==> src/rtl/branch_exec_queue.sv <==
// branch_exec_queue: FIFO of issued branch/jump ops resolved from the head into a registered valid/ready result.
// Define BRANCH_STATS_EN to add saturating handshake/mispredict counters.
module branch_exec_queue #(
  parameter int XLEN      = 32,
  parameter int OP_WIDTH  = 6,
  parameter int DEPTH     = 4,
  parameter int TAG_WIDTH = 4
) (
  input  logic                 clk,
  input  logic                 rst,
  input  logic                 flush,
  input  logic                 in_valid,
  output logic                 in_ready,
  input  logic [OP_WIDTH-1:0]  in_op,
  input  logic [XLEN-1:0]      in_opA,
  input  logic [XLEN-1:0]      in_opB,
  input  logic [XLEN-1:0]      in_imm,
  input  logic [XLEN-1:0]      in_pc,
  input  logic [XLEN-1:0]      in_pred,
  input  logic [TAG_WIDTH-1:0] in_tag,
  output logic                 out_valid,
  input  logic                 out_ready,
  output logic [XLEN-1:0]      out_target,
  output logic                 out_taken,
  output logic                 out_mispredict,
  output logic [XLEN-1:0]      out_link,
`ifdef BRANCH_STATS_EN
  output logic [TAG_WIDTH-1:0] out_tag,
  output logic [31:0]          stat_resolved,
  output logic [31:0]          stat_mispred
`else
  output logic [TAG_WIDTH-1:0] out_tag
`endif
);
  localparam int AW = $clog2(DEPTH);
  localparam logic [OP_WIDTH-1:0] OP_BEQ  = OP_WIDTH'(0);
  localparam logic [OP_WIDTH-1:0] OP_BNE  = OP_WIDTH'(1);
  localparam logic [OP_WIDTH-1:0] OP_BLT  = OP_WIDTH'(4);
  localparam logic [OP_WIDTH-1:0] OP_BGE  = OP_WIDTH'(5);
  localparam logic [OP_WIDTH-1:0] OP_BLTU = OP_WIDTH'(6);
  localparam logic [OP_WIDTH-1:0] OP_BGEU = OP_WIDTH'(7);
  localparam logic [OP_WIDTH-1:0] OP_JAL  = OP_WIDTH'(8);
  localparam logic [OP_WIDTH-1:0] OP_JALR = OP_WIDTH'(9);

  typedef struct packed {
    logic [OP_WIDTH-1:0]  op;
    logic [XLEN-1:0]      a;
    logic [XLEN-1:0]      b;
    logic [XLEN-1:0]      imm;
    logic [XLEN-1:0]      pc;
    logic [XLEN-1:0]      pred;
    logic [TAG_WIDTH-1:0] tag;
  } entry_t;

  typedef struct packed {
    logic                 valid;
    logic [XLEN-1:0]      target;
    logic                 taken;
    logic                 mis;
    logic [XLEN-1:0]      link;
    logic [TAG_WIDTH-1:0] tag;
  } out_t;

  entry_t          mem_q [DEPTH];
  entry_t          mem_d [DEPTH];
  logic [AW-1:0]   wptr_q, wptr_d, rptr_q, rptr_d;
  logic [AW:0]     cnt_q, cnt_d;
  out_t            out_q, out_d;
  entry_t          head;
  logic            push, pop, eq, lt, ltu, taken, is_jal, is_jalr;
  logic [XLEN-1:0] target, link;

  always_comb begin
    head    = mem_q[rptr_q];
    eq      = head.a == head.b;
    lt      = $signed(head.a) < $signed(head.b);
    ltu     = head.a < head.b;
    is_jal  = head.op == OP_JAL;
    is_jalr = head.op == OP_JALR;
    taken   = (head.op == OP_BEQ)  ? eq  :
              (head.op == OP_BNE)  ? ~eq :
              (head.op == OP_BLT)  ? lt  :
              (head.op == OP_BGE)  ? ~lt :
              (head.op == OP_BLTU) ? ltu :
              (head.op == OP_BGEU) ? ~ltu :
              (is_jal | is_jalr);
    target  = is_jalr ? ((head.a + head.imm) & ~XLEN'(1)) :
              taken   ? head.pc + head.imm : head.pc + XLEN'(4);
    link    = (is_jal | is_jalr) ? head.pc + XLEN'(4) : '0;
  end

  // A full queue refuses input even when the head leaves this cycle.
  assign in_ready = cnt_q != (AW+1)'(DEPTH);
  assign push     = in_valid & in_ready;
  assign pop      = (cnt_q != '0) & (~out_q.valid | out_ready);

  always_comb begin
    mem_d  = mem_q;
    wptr_d = wptr_q;
    rptr_d = rptr_q;
    cnt_d  = cnt_q;
    out_d  = out_q;
    if (flush) begin
      wptr_d = '0;
      rptr_d = '0;
      cnt_d  = '0;
      out_d  = '0;
    end else begin
      if (push) begin
        mem_d[wptr_q] = '{in_op, in_opA, in_opB, in_imm, in_pc, in_pred, in_tag};
        wptr_d        = wptr_q + AW'(1);
      end
      if (pop) begin
        rptr_d = rptr_q + AW'(1);
        out_d  = '{1'b1, target, taken, target != head.pred, link, head.tag};
      end else if (out_ready) begin
        out_d.valid = 1'b0;
      end
      cnt_d = cnt_q + (AW+1)'(push) - (AW+1)'(pop);
    end
  end

  always_ff @(posedge clk or negedge rst) begin
    if (!rst) begin
      mem_q  <= '{default: '0};
      wptr_q <= '0;
      rptr_q <= '0;
      cnt_q  <= '0;
      out_q  <= '0;
    end else begin
      mem_q  <= mem_d;
      wptr_q <= wptr_d;
      rptr_q <= rptr_d;
      cnt_q  <= cnt_d;
      out_q  <= out_d;
    end
  end

  assign out_valid      = out_q.valid;
  assign out_target     = out_q.target;
  assign out_taken      = out_q.taken;
  assign out_mispredict = out_q.mis;
  assign out_link       = out_q.link;
  assign out_tag        = out_q.tag;

`ifdef BRANCH_STATS_EN
  logic        hs;
  logic [31:0] res_q, res_d, mis_q, mis_d;

  // Counters survive flush; only reset clears them.
  always_comb begin
    hs    = out_q.valid & out_ready;
    res_d = (hs & ~&res_q) ? res_q + 32'd1 : res_q;
    mis_d = (hs & out_q.mis & ~&mis_q) ? mis_q + 32'd1 : mis_q;
  end

  always_ff @(posedge clk or negedge rst) begin
    if (!rst) begin
      res_q <= '0;
      mis_q <= '0;
    end else begin
      res_q <= res_d;
      mis_q <= mis_d;
    end
  end

  assign stat_resolved = res_q;
  assign stat_mispred  = mis_q;
`endif
endmodule
==> config.mk <==
export PLATFORM = asap7
export DESIGN_NAME = branch_exec_queue
export DESIGN_NICKNAME = d
export VERILOG_FILES = /design/src/rtl/branch_exec_queue.sv
export SDC_FILE = /design/constraint.sdc
export NUM_CORES = 1
export LEC_CHECK = 0
export BUFFER_PORTS_ARGS = -buffer_cell BUFx2_ASAP7_75t_R
export CAP_MARGIN = 20
export CORE_UTILIZATION = 64
export CORNER = BC
export CTS_BUF_LIST = BUFx8_ASAP7_75t_R
export DETAILED_ROUTE_END_ITERATION = 12
export HOLD_SLACK_MARGIN = 5.0
export PLACE_DENSITY_LB_ADDON = 0.05
export REMOVE_ABC_BUFFERS = 1
export SETUP_SLACK_MARGIN = 20.0
export SLEW_MARGIN = 20
export SYNTH_ARGS = -nofsm -noshare
export SYNTH_HDL_FRONTEND = slang
export SYNTH_SLANG_ARGS = --single-unit
==> constraint.sdc <==
# times in ps, capacitances in fF
create_clock -name clk -period 845 [get_ports clk]
set_clock_uncertainty 5 [all_clocks]
set_input_delay 253.5 -clock clk [delete_from_list [all_inputs] [get_ports clk]]
set_output_delay 253.5 -clock clk [all_outputs]
set_load 1 [all_outputs]
==> metrics.txt, run 1 <==
Final setup viols=0; Fillers=5771; Resized cells post-CTS=0; clock latency on the worst-skew pair=76 ps; register area=287.3 µm²; Hold/Removal Path Class=reg -> reg; Final Instance Area=763.3 µm²; Starting Density=64.80%; Crit Path Category=reg -> reg; Slew headroom=11.98%; routed len/inst=2.719 µm; Core ar.=1076 µm²; Final nets=5890; fin. max-slew vios=0; Top FF cell, synth=DFFASRHQNx1; number of remaining DRC errors=0; Register-to-Register Path Depth=18; MaxCap Viol Count=0; clock root buffer=BUFx8; top sig layer=M6; DRT Pass-1 Iters=6; Slew @ Worst Pin=281.7 ps; input/output buffers=246; register area share after synthesis=41.21%; Fin Setup TNS=0 ps; peak supply drop=7.649 mV; Total Routing Usage GR=15.82%; Mapped Cells=4875; Layout area overhead=9.463%; fin cells=6074; clock slew at reported path FFs=12 ps; fraction of layout cells with a size suffix above 1=26.49%; Placed Instances=5918; Worst Path Required=901 ps; Iter 0 DRT Violations=1518; M2 WL=5.511 mm; routability cong.=0.6027; RSZ-0062 raised after global routing=false; PwrDens=14760 nW/µm²; grt total ovfl=0; outcome=finished, final reports clean; Ant. Diodes=0; Max Root-Sink Buffers=3; CTS tree=built; postcts setup bufs=0; Die H=35.01 µm; post-route ant nets=0; hold buffers post-CTS=0; CP Capture Type=flip-flop; Peak Freq=1.288 GHz; area of the multi-input gates=371.0 µm²; Crit Path Max Fanout=83; H-tree levels=3; I/O pin count=247; M4 Wirelength=2.365 mm; fin crit period=776.3 ps; Seq cells post-synth=758; WHS=34.16 ps; largest net degree at the start of global routing=118; DP Wirelength=11.64 mm; CTS sink count=758; die area=1226 µm²; vias=49666; Tcrit/Tclk final=91.87%; die width=35.01 µm; M3 WL=8.171 mm; static leakage=388.2 nW; vias per inst=8.177; fin util=70.93%; Ys Warns=1; Area after DPL=740.5 µm²; first-pass GRT wire length=24.75 mm; CP startpoint kind=flip-flop; Netlist cell types=46; Hold Vio Cnt, Final=0; ys async rst share=100.0%; Post-Syn Area=697.3 µm²; Total Wirelength=16.51 mm; Hold Crit Depth=1; Mapped Avg Cell Area=0.1430 µm²; CTS Buf Count=88; vias in the first global route=43345; WP data arrival=832 ps; row count=121
worst paths after layout:
check / startpoint / to / slack, ps
max: rptr_q[0] / out_mispredict / 69
min: out_link[18] / out_link[18] / 34
max reg2reg: rptr_q[0] / out_mispredict / 69
min reg2reg: out_link[18] / out_link[18] / 34
max in group asynchronous: rst / mem_q[82] / 366
min in group asynchronous: rst / mem_q[610] / 175
state kept, by name (all words and copies together) (netlist names):
register and flops:
out_link 32, wptr_q 2, cnt_q 3, out_target 32
out_mispredict 1, mem_q 680, out_taken 1, rptr_q 2
out_valid 1, out_tag 4
critical path, stage by stage, from the launching register on:
cell and delay [ps]:
DFFASRHQNx1 71, BUFx6f 29, AND2x2 35, AO211x2 24, AOI211x1 36, OR4x1 40
OR3x1 22, OR4x1 38, OA211x2 31, OR4x1 32, AND3x1 66, NAND2x2 79
AOI211x1 46, OA21x2 24, OR4x1 26, OR4x1 25, OR5x1 32, AOI211x1 13
AOI211x1 11
cell families after synthesis:
| kind of cell | after synthesis | share of synthesized area [%] |
|---|---|---|
| other | 1 | 0.006272 |
| buffers and inverters | 653 | 5.656 |
| AO/OA/AOI/OAI | 1600 | 26.91 |
| XOR/XNOR | 183 | 4.209 |
| AND/OR/NAND/NOR | 1611 | 20.67 |
| adder cells (fa/ha/maj) | 69 | 1.340 |
| flip-flops | 758 | 41.21 |
report_power, final:
group | total (W) | switching (W) | internal (W)
logic | 0.00742 | 0.00362 | 0.00380
clock network | 0.00108 | 0.000494 | 0.000582
registers | 0.00277 | 0.000524 | 0.00224
metal layers:
| layer | vias to the layer above | GRT usage, % |
|---|---|---|
| M1 | 17598 | - |
| M2 | 27736 | 38.92 |
| M3 | 3960 | 32.39 |
| M4 | 370 | 3.754 |
| M5 | 2 | 2.927 |
| M6 | 0 | 0 |
| M7 | - | 0 |
final cells by class:
| type | count | share of cell area [%] |
|---|---|---|
| timing repair buffer | 328 | 3.700 |
| inverter | 314 | 1.813 |
| clock inverter | 43 | 0.2903 |
| sequential | 758 | 37.64 |
| clock buffer | 107 | 2.453 |
| multi-input combinational | 3463 | 48.60 |
| tap | 303 | 1.158 |
| tie | 758 | 4.344 |
metrics by stage:
stage	power [W]	worst slack (ps)
finish	0.01126	68.72
global route	0.01157	54.99
CTS	0.01118	99.13
detailed placement	0.01010	108.0
global placement	0.01004	116.2
floorplan	0.009940	-1991
layout by cell type, fill, tap and decap left out, types with 60 or more instances in the layout:
cell           n
MAJx2         65
BUFx2        245
TIEHIx1      758
NAND2x1      262
OR2x2         90
OR3x1         60
NOR2x1       751
AND3x1        60
AO21x1       838
AOI211x1      88
INVx1        339
BUFx8        108
OA211x2      241
DFFASRHQNx1  758
AND2x2       267
AO211x2      131
XNOR2x2      138
synth_stat cells (all sizes together) (12+ instances only):
| cell | n | area share [%] |
|---|---|---|
| AND3 | 64 | 0.80 |
| AO211 | 131 | 4.4 |
| OR3 | 60 | 0.75 |
| OR4 | 44 | 0.64 |
| OAI21 | 57 | 0.95 |
| AND2 | 267 | 3.3 |
| AO31 | 12 | 0.40 |
| AOI211 | 88 | 2.2 |
| OA22 | 13 | 0.27 |
| NOR2 | 751 | 9.4 |
| AO221 | 25 | 0.52 |
| AND4 | 33 | 0.48 |
| INV | 314 | 2.0 |
| OAI22 | 41 | 0.86 |
| NOR3 | 13 | 0.30 |
| AOI21 | 43 | 0.72 |
| DFFASRHQN | 758 | 41 |
| BUF | 339 | 3.7 |
| XOR2 | 45 | 1.0 |
| OA21 | 57 | 0.83 |
| OR2 | 90 | 1.1 |
| MAJ | 65 | 1.2 |
| XNOR2 | 138 | 3.2 |
| AOI22 | 16 | 0.33 |
| NAND2 | 263 | 3.3 |
| AO21 | 838 | 11 |
| OA211 | 241 | 4.0 |
| AO22 | 16 | 0.30 |
(Power assumes the default switching activity.)
==> run 2, diff against run 1 <==
--- a/config.mk
+++ b/config.mk
@@ -12,7 +12,7 @@
 export CTS_BUF_LIST = BUFx8_ASAP7_75t_R
 export DETAILED_ROUTE_END_ITERATION = 12
 export HOLD_SLACK_MARGIN = 5.0
-export PLACE_DENSITY_LB_ADDON = 0.05
+export PLACE_DENSITY = 0.93
 export REMOVE_ABC_BUFFERS = 1
 export SETUP_SLACK_MARGIN = 20.0
 export SLEW_MARGIN = 20
==> metrics.txt, run 2 (synthesis gave the netlist of run 1 again) <==
outcome=finished, final reports clean (unchanged); Worst Path Required=901 ps (about the same); area of the multi-input gates=371.0 µm² (unchanged); H-tree levels=3 (unchanged); Resized cells post-CTS=0 (unchanged); CP Capture Type=flip-flop (unchanged); MaxCap Viol Count=0 (unchanged); input/output buffers=246 (unchanged); worst r2r dst=out_mispredict (unchanged); grt total ovfl=0 (unchanged); total power=0.01127 W (was 0.01126 W); Net Sw Frac=41.40% (was 41.21%); family with the most delay on the worst path=simple AND/OR/NAND/NOR gates (unchanged); Area after DPL=740.5 µm² (about the same); Final nets=5884 (was 5890); Total Wirelength=16.66 mm (was 16.51 mm); Iter 0 DRT Violations=1779 (was 1518); Die H=35.01 µm (unchanged); Fin Setup TNS=0 ps (unchanged); Slew @ Worst Pin=274.8 ps (was 281.7 ps); number of remaining DRC errors=0 (unchanged); M3 WL=8.352 mm (was 8.171 mm); Layout area overhead=9.315% (was 9.463%); die width=35.01 µm (unchanged); CTS tree=built (unchanged); postcts setup bufs=0 (unchanged); slowest stage delay, CP=95 ps (was 79 ps); worst path bufs/invs=3 (was 1); static leakage=387.2 nW (was 388.2 nW); CTS Buf Count=87 (was 88); slowest cell on the critical path=DFFASRHQNx1 (was NAND2x2); Max Root-Sink Buffers=3 (unchanged); Hold/Removal Path Class=reg -> reg (unchanged); CTS sink count=758 (unchanged); Crit Path Category=reg -> reg (unchanged); Worst Hold Path EP=out_target[27] (was out_link[18]); post-route ant nets=0 (unchanged); clock slew at reported path FFs=12 ps (about the same); DP Wirelength=11.74 mm (was 11.64 mm); Crit Path Max Fanout=77 (was 83); Largest register FFs=680 (unchanged); row count=121 (unchanged); Hold Vio Cnt, Final=0 (unchanged); routed len/inst=2.745 µm (was 2.719 µm); Fillers=4582 (was 5771); fin util=70.83% (was 70.93%); register area=287.3 µm² (unchanged); Ant. Diodes=0 (unchanged); Sw Pwr=0.004665 W (was 0.004641 W); clock root buffer=BUFx8 (unchanged); Final Instance Area=762.3 µm² (was 763.3 µm²); hold_sp=out_target[27] (was out_link[18]); Total Routing Usage GR=15.96% (was 15.82%); vias per inst=8.374 (was 8.177); M2 WL=4.655 mm (was 5.511 mm); Internal=0.006603 W (was 0.006621 W); I/O pin count=247 (unchanged); hold buffers post-CTS=0 (unchanged); CP most frequent cell=OR4x1 (unchanged); commonest non-fill, non-tap cells in the layout=838 x AO21x1, 758 x DFFASRHQNx1, 758 x TIEHIx1 (unchanged); fraction of layout cells with a size suffix above 1=26.32% (was 26.49%); first-pass GRT wire length=25.14 mm (was 24.75 mm); clock latency on the worst-skew pair=75 ps (was 76 ps); largest reg by FF count=mem_q (unchanged); commonest non-fill, non-tap cell in the layout=AO21x1 (unchanged); PwrDens=14780 nW/µm² (was 14760 nW/µm²); worst reg2reg startpoint=rptr_q[1] (was rptr_q[0]); fin. max-slew vios=0 (unchanged); vias=50806 (was 49666); CP startpoint kind=flip-flop (unchanged); crit-path cells=INVx4 -> BUFx6f -> OA211x2 -> OA211x2 -> OR4x1 -> OR3x1 -> OR4x1 -> OA211x2 -> OR4x1 -> AND3x1 -> BUFx3 -> NAND2x2 -> AOI211x1 -> OA21x2 -> OR4x1 -> OR4x1 -> OR5x1 -> AOI211x1 -> AOI211x1 (was BUFx6f -> AND2x2 -> AO211x2 -> AOI211x1 -> OR4x1 -> OR3x1 -> OR4x1 -> OA211x2 -> OR4x1 -> AND3x1 -> NAND2x2 -> AOI211x1 -> OA21x2 -> OR4x1 -> OR4x1 -> OR5x1 -> AOI211x1 -> AOI211x1); R2R setup slack=53 ps (was 69 ps); peak supply drop=7.315 mV (was 7.649 mV); fin crit period=791.8 ps (was 776.3 ps); Clock Power Share=9.4% (was 9.6%); Core ar.=1076 µm² (unchanged); Final setup viols=0 (unchanged); DRT Pass-1 Iters=5 (was 6); WP data arrival=848 ps (was 832 ps); share of power burned in registers=24.6% (about the same); Tcrit/Tclk final=93.71% (was 91.87%); part of the power in combinational logic=66.1% (was 65.9%); die area=1226 µm² (unchanged); WHS=33.71 ps (was 34.16 ps); routability cong.=0.6398 (was 0.6027); Hold Crit Depth=1 (unchanged); Register-to-Register Path Depth=19 (was 18); M4 Wirelength=3.047 mm (was 2.365 mm); Slew headroom=14.13% (was 11.98%); vias in the first global route=44651 (was 43345); largest net degree at the start of global routing=132 (was 118); Starting Density=64.80% (unchanged); RSZ-0062 raised after global routing=false (unchanged); Peak Freq=1.263 GHz (was 1.288 GHz)
-- run 2: layer usage --
metal  track usage [%]  share of wire [%]
M7                   0              0.024
M4               5.174                 18
M2               36.20                 28
M3               33.46                 50
M5               3.723                3.5
M6                   0              0.024
-- run 2: worst reg2reg max path, stage by stage (launching register included) --
cell         delay [ps]
DFFASRHQNx1          95
INVx4                71
BUFx6f               61
OA211x2              70
OA211x2              28
OR4x1                33
OR3x1                24
OR4x1                35
OA211x2              31
OR4x1                32
AND3x1               14
BUFx3                25
NAND2x2              70
AOI211x1             47
OA21x2               25
OR4x1                27
OR4x1                27
OR5x1                33
AOI211x1             14
AOI211x1             12
-- run 2: stage by stage --
| stage | setup slack, ps | instances |
|---|---|---|
| 2_1_floorplan | -1991 | 5293 |
| 3_3_place_gp | 117.0 | 5915 |
| 3_5_place_dp | 112.6 | 5915 |
| 4_1_cts | 101.5 | 6063 |
| 5_1_grt | 49.24 | 6067 |
| 6_report | 53.18 | 6067 |
-- run 2: worst max path at each step --
stage / from / end / slack, ps / cells after the start
after global placement: rptr_q[1] / out_mispredict / 117 / 19
after global routing: rptr_q[1] / out_mispredict / 49 / 19
after floorplan: rptr_q[0] / out_mispredict / -1991 / 15
after CTS: rptr_q[1] / out_mispredict / 101 / 19
final: rptr_q[1] / out_mispredict / 53 / 19
after detailed placement: rptr_q[1] / out_mispredict / 113 / 19
-- run 2: layout make-up --
cell class / instances / share of cell area (%)
multi-input cells: 3463 / 48.67
flip-flops and latches: 758 / 37.69
clock buffers: 104 / 2.387
inverters: 314 / 1.815
repair buffers: 323 / 3.632
well taps: 303 / 1.159
clock inverters: 44 / 0.2965
tie cells: 758 / 4.349
-- run 2: power groups by stage --
stage / clock network, W / registers [W] / logic [W]
floorplan: 0 / 0.00284 / 0.00710
global placement: 0 / 0.00277 / 0.00719
detailed placement: 0 / 0.00278 / 0.00729
CTS: 0.00105 / 0.00276 / 0.00732
global route: 0.00109 / 0.00279 / 0.00763
finish: 0.00106 / 0.00277 / 0.00744
==> run 3, diff against run 2 <==
--- a/config.mk
+++ b/config.mk
@@ -7,11 +7,11 @@
 export LEC_CHECK = 0
 export BUFFER_PORTS_ARGS = -buffer_cell BUFx2_ASAP7_75t_R
 export CAP_MARGIN = 20
+export CORE_MARGIN = 0.5
 export CORE_UTILIZATION = 64
 export CORNER = BC
 export CTS_BUF_LIST = BUFx8_ASAP7_75t_R
 export DETAILED_ROUTE_END_ITERATION = 12
-export HOLD_SLACK_MARGIN = 5.0
 export PLACE_DENSITY = 0.93
 export REMOVE_ABC_BUFFERS = 1
 export SETUP_SLACK_MARGIN = 20.0
@@ -19,3 +19,4 @@
 export SYNTH_ARGS = -nofsm -noshare
 export SYNTH_HDL_FRONTEND = slang
 export SYNTH_SLANG_ARGS = --single-unit
+export TNS_END_PERCENT = 100
==> metrics.txt, run 3 (synthesis gave the netlist of run 1 again) <==
outcome=finished, final reports clean (unchanged); Total Routing Usage GR=16.56% (was 15.96%); number of remaining DRC errors=0 (unchanged); Ant. Diodes=0 (unchanged); input/output buffers=246 (unchanged); area of the multi-input gates=371.0 µm² (unchanged); Sw Pwr=0.004650 W (was 0.004665 W); Net Sw Frac=41.22% (was 41.40%); CP startpoint kind=flip-flop (unchanged); clock root buffer=BUFx8 (unchanged); vias in the first global route=44489 (was 44651); Fillers=4652 (was 4582); Starting Density=64.27% (was 64.80%); Tcrit/Tclk final=88.66% (was 93.71%); CP Capture Type=flip-flop (unchanged); WP data arrival=808 ps (was 848 ps); row count=122 (was 121); commonest non-fill, non-tap cell in the layout=AO21x1 (unchanged); DP Wirelength=11.36 mm (was 11.74 mm); Hold/Removal Path Class=reg -> reg (unchanged); Resized cells post-CTS=0 (unchanged); Final setup viols=0 (unchanged); CTS tree=built (unchanged); Total Wirelength=16.22 mm (was 16.66 mm); H-tree levels=3 (unchanged); Worst setup startpoint=rptr_q[0] (was rptr_q[1]); hold_sp=out_link[16] (was out_target[27]); post-route ant nets=0 (unchanged); worst reg2reg startpoint=rptr_q[0] (was rptr_q[1]); Crit Path Max Fanout=48 (was 77); part of the power in combinational logic=65.8% (was 66.1%); clock latency on the worst-skew pair=75 ps (about the same); static leakage=387.4 nW (was 387.2 nW); Max Root-Sink Buffers=3 (unchanged); CTS Buf Count=87 (unchanged); Worst Path Required=904 ps (was 901 ps); Largest register FFs=680 (unchanged); largest reg by FF count=mem_q (unchanged); die area=1157 µm² (was 1226 µm²); fin util=70.31% (was 70.83%); RSZ-0062 raised after global routing=false (unchanged); Placed Instances=5907 (was 5915); postcts setup bufs=0 (unchanged); PwrDens=14790 nW/µm² (was 14780 nW/µm²); routability cong.=0.6162 (was 0.6398); fraction of layout cells with a size suffix above 1=26.23% (was 26.32%); Peak Freq=1.335 GHz (was 1.263 GHz); Layout area overhead=9.396% (was 9.315%); Final nets=5875 (was 5884); Iter 0 DRT Violations=1472 (was 1779); die width=34.01 µm (was 35.01 µm); Core ar.=1085 µm² (was 1076 µm²); routed len/inst=2.672 µm (was 2.745 µm); MaxCap Viol Count=0 (unchanged); register area=287.3 µm² (unchanged); Die H=34.01 µm (was 35.01 µm); share of power burned in registers=24.5% (was 24.6%); Hold Vio Cnt, Final=0 (unchanged); largest net degree at the start of global routing=121 (was 132); I/O pin count=247 (unchanged); WHS=33.82 ps (was 33.71 ps); peak supply drop=7.726 mV (was 7.315 mV); hold buffers post-CTS=0 (unchanged); Clock Power Share=9.7% (was 9.4%); Internal=0.006630 W (was 0.006603 W); fin cells=6070 (was 6067); fin crit period=749.2 ps (was 791.8 ps); fin. max-slew vios=0 (unchanged); vias per inst=8.256 (was 8.374); Area after DPL=739.3 µm² (was 740.5 µm²); commonest non-fill, non-tap cells in the layout=838 x AO21x1, 758 x DFFASRHQNx1, 758 x TIEHIx1 (unchanged); Slew headroom=5.623% (was 14.13%); clock slew at reported path FFs=12 ps (about the same); Crit Path Category=reg -> reg (unchanged); Final Instance Area=762.9 µm² (was 762.3 µm²); grt total ovfl=0 (unchanged); Slew @ Worst Pin=302.0 ps (was 274.8 ps); DRT Pass-1 Iters=5 (unchanged); first-pass GRT wire length=24.43 mm (was 25.14 mm); CTS sink count=758 (unchanged); vias=50116 (was 50806)
run 3: per-stage QoR:
step	worst slack (ps)	setup TNS (ps)	total power [W]
after floorplan	-1991	-374366	0.009940
after global placement	162.3	0	0.009945
after detailed placement	139.6	0	0.01005
after CTS	145.2	0	0.01115
after global routing	91.57	0	0.01153
final	95.82	0	0.01128
run 3: final timing paths:
path,end,slack (ps),cells past startpoint
max in group asynchronous,mem_q[301],503,3
max,out_mispredict,96,19
min in group asynchronous,out_link[5],193,1
min,out_link[16],34,1
min reg2reg,out_link[16],34,1
max reg2reg,out_mispredict,96,19
run 3: critical path: stages, from the launching register on:
cell and delay (ps):
DFFASRHQNx1 68, INVx5 40, BUFx16f 32, BUFx3 47, AO211x2 35, AOI211x1 29
NOR2x1 12, AND5x1 30, AO221x1 33, AOI22x1 15, AOI21x1 13, OAI21x1 51
NAND2x2 75, AOI211x1 46, OA21x2 25, OR4x1 26, OR4x1 27, OR5x1 33
AOI211x1 12, AOI211x1 11
run 3: power groups by stage:
stage / registers (W) / clock network, W / logic (W)
after floorplan: 0.00284 / 0 / 0.00710
after global placement: 0.00277 / 0 / 0.00718
after detailed placement: 0.00278 / 0 / 0.00727
after CTS: 0.00276 / 0.00109 / 0.00730
after global routing: 0.00279 / 0.00114 / 0.00760
final: 0.00277 / 0.00110 / 0.00742
run 3: area by class of cell:
type | instances | share of cell area, %
tie | 758 | 4.346
tap | 306 | 1.170
multi-input combinational | 3463 | 48.63
sequential | 758 | 37.67
clock inverter | 46 | 0.2943
timing repair buffer | 314 | 3.534
inverter | 314 | 1.814
clock buffer | 111 | 2.546
run 3: layer usage:
| metal | vias up | global-route usage, % | wire length [µm] |
|---|---|---|---|
| M1 | 17576 | - | - |
| M2 | 27011 | 38.06 | 4533 |
| M3 | 5037 | 34.68 | 8196 |
| M4 | 478 | 4.593 | 2880 |
| M5 | 14 | 4.056 | 585 |
| M6 | 0 | 0 | 23 |
| M7 | - | 0 | 0 |
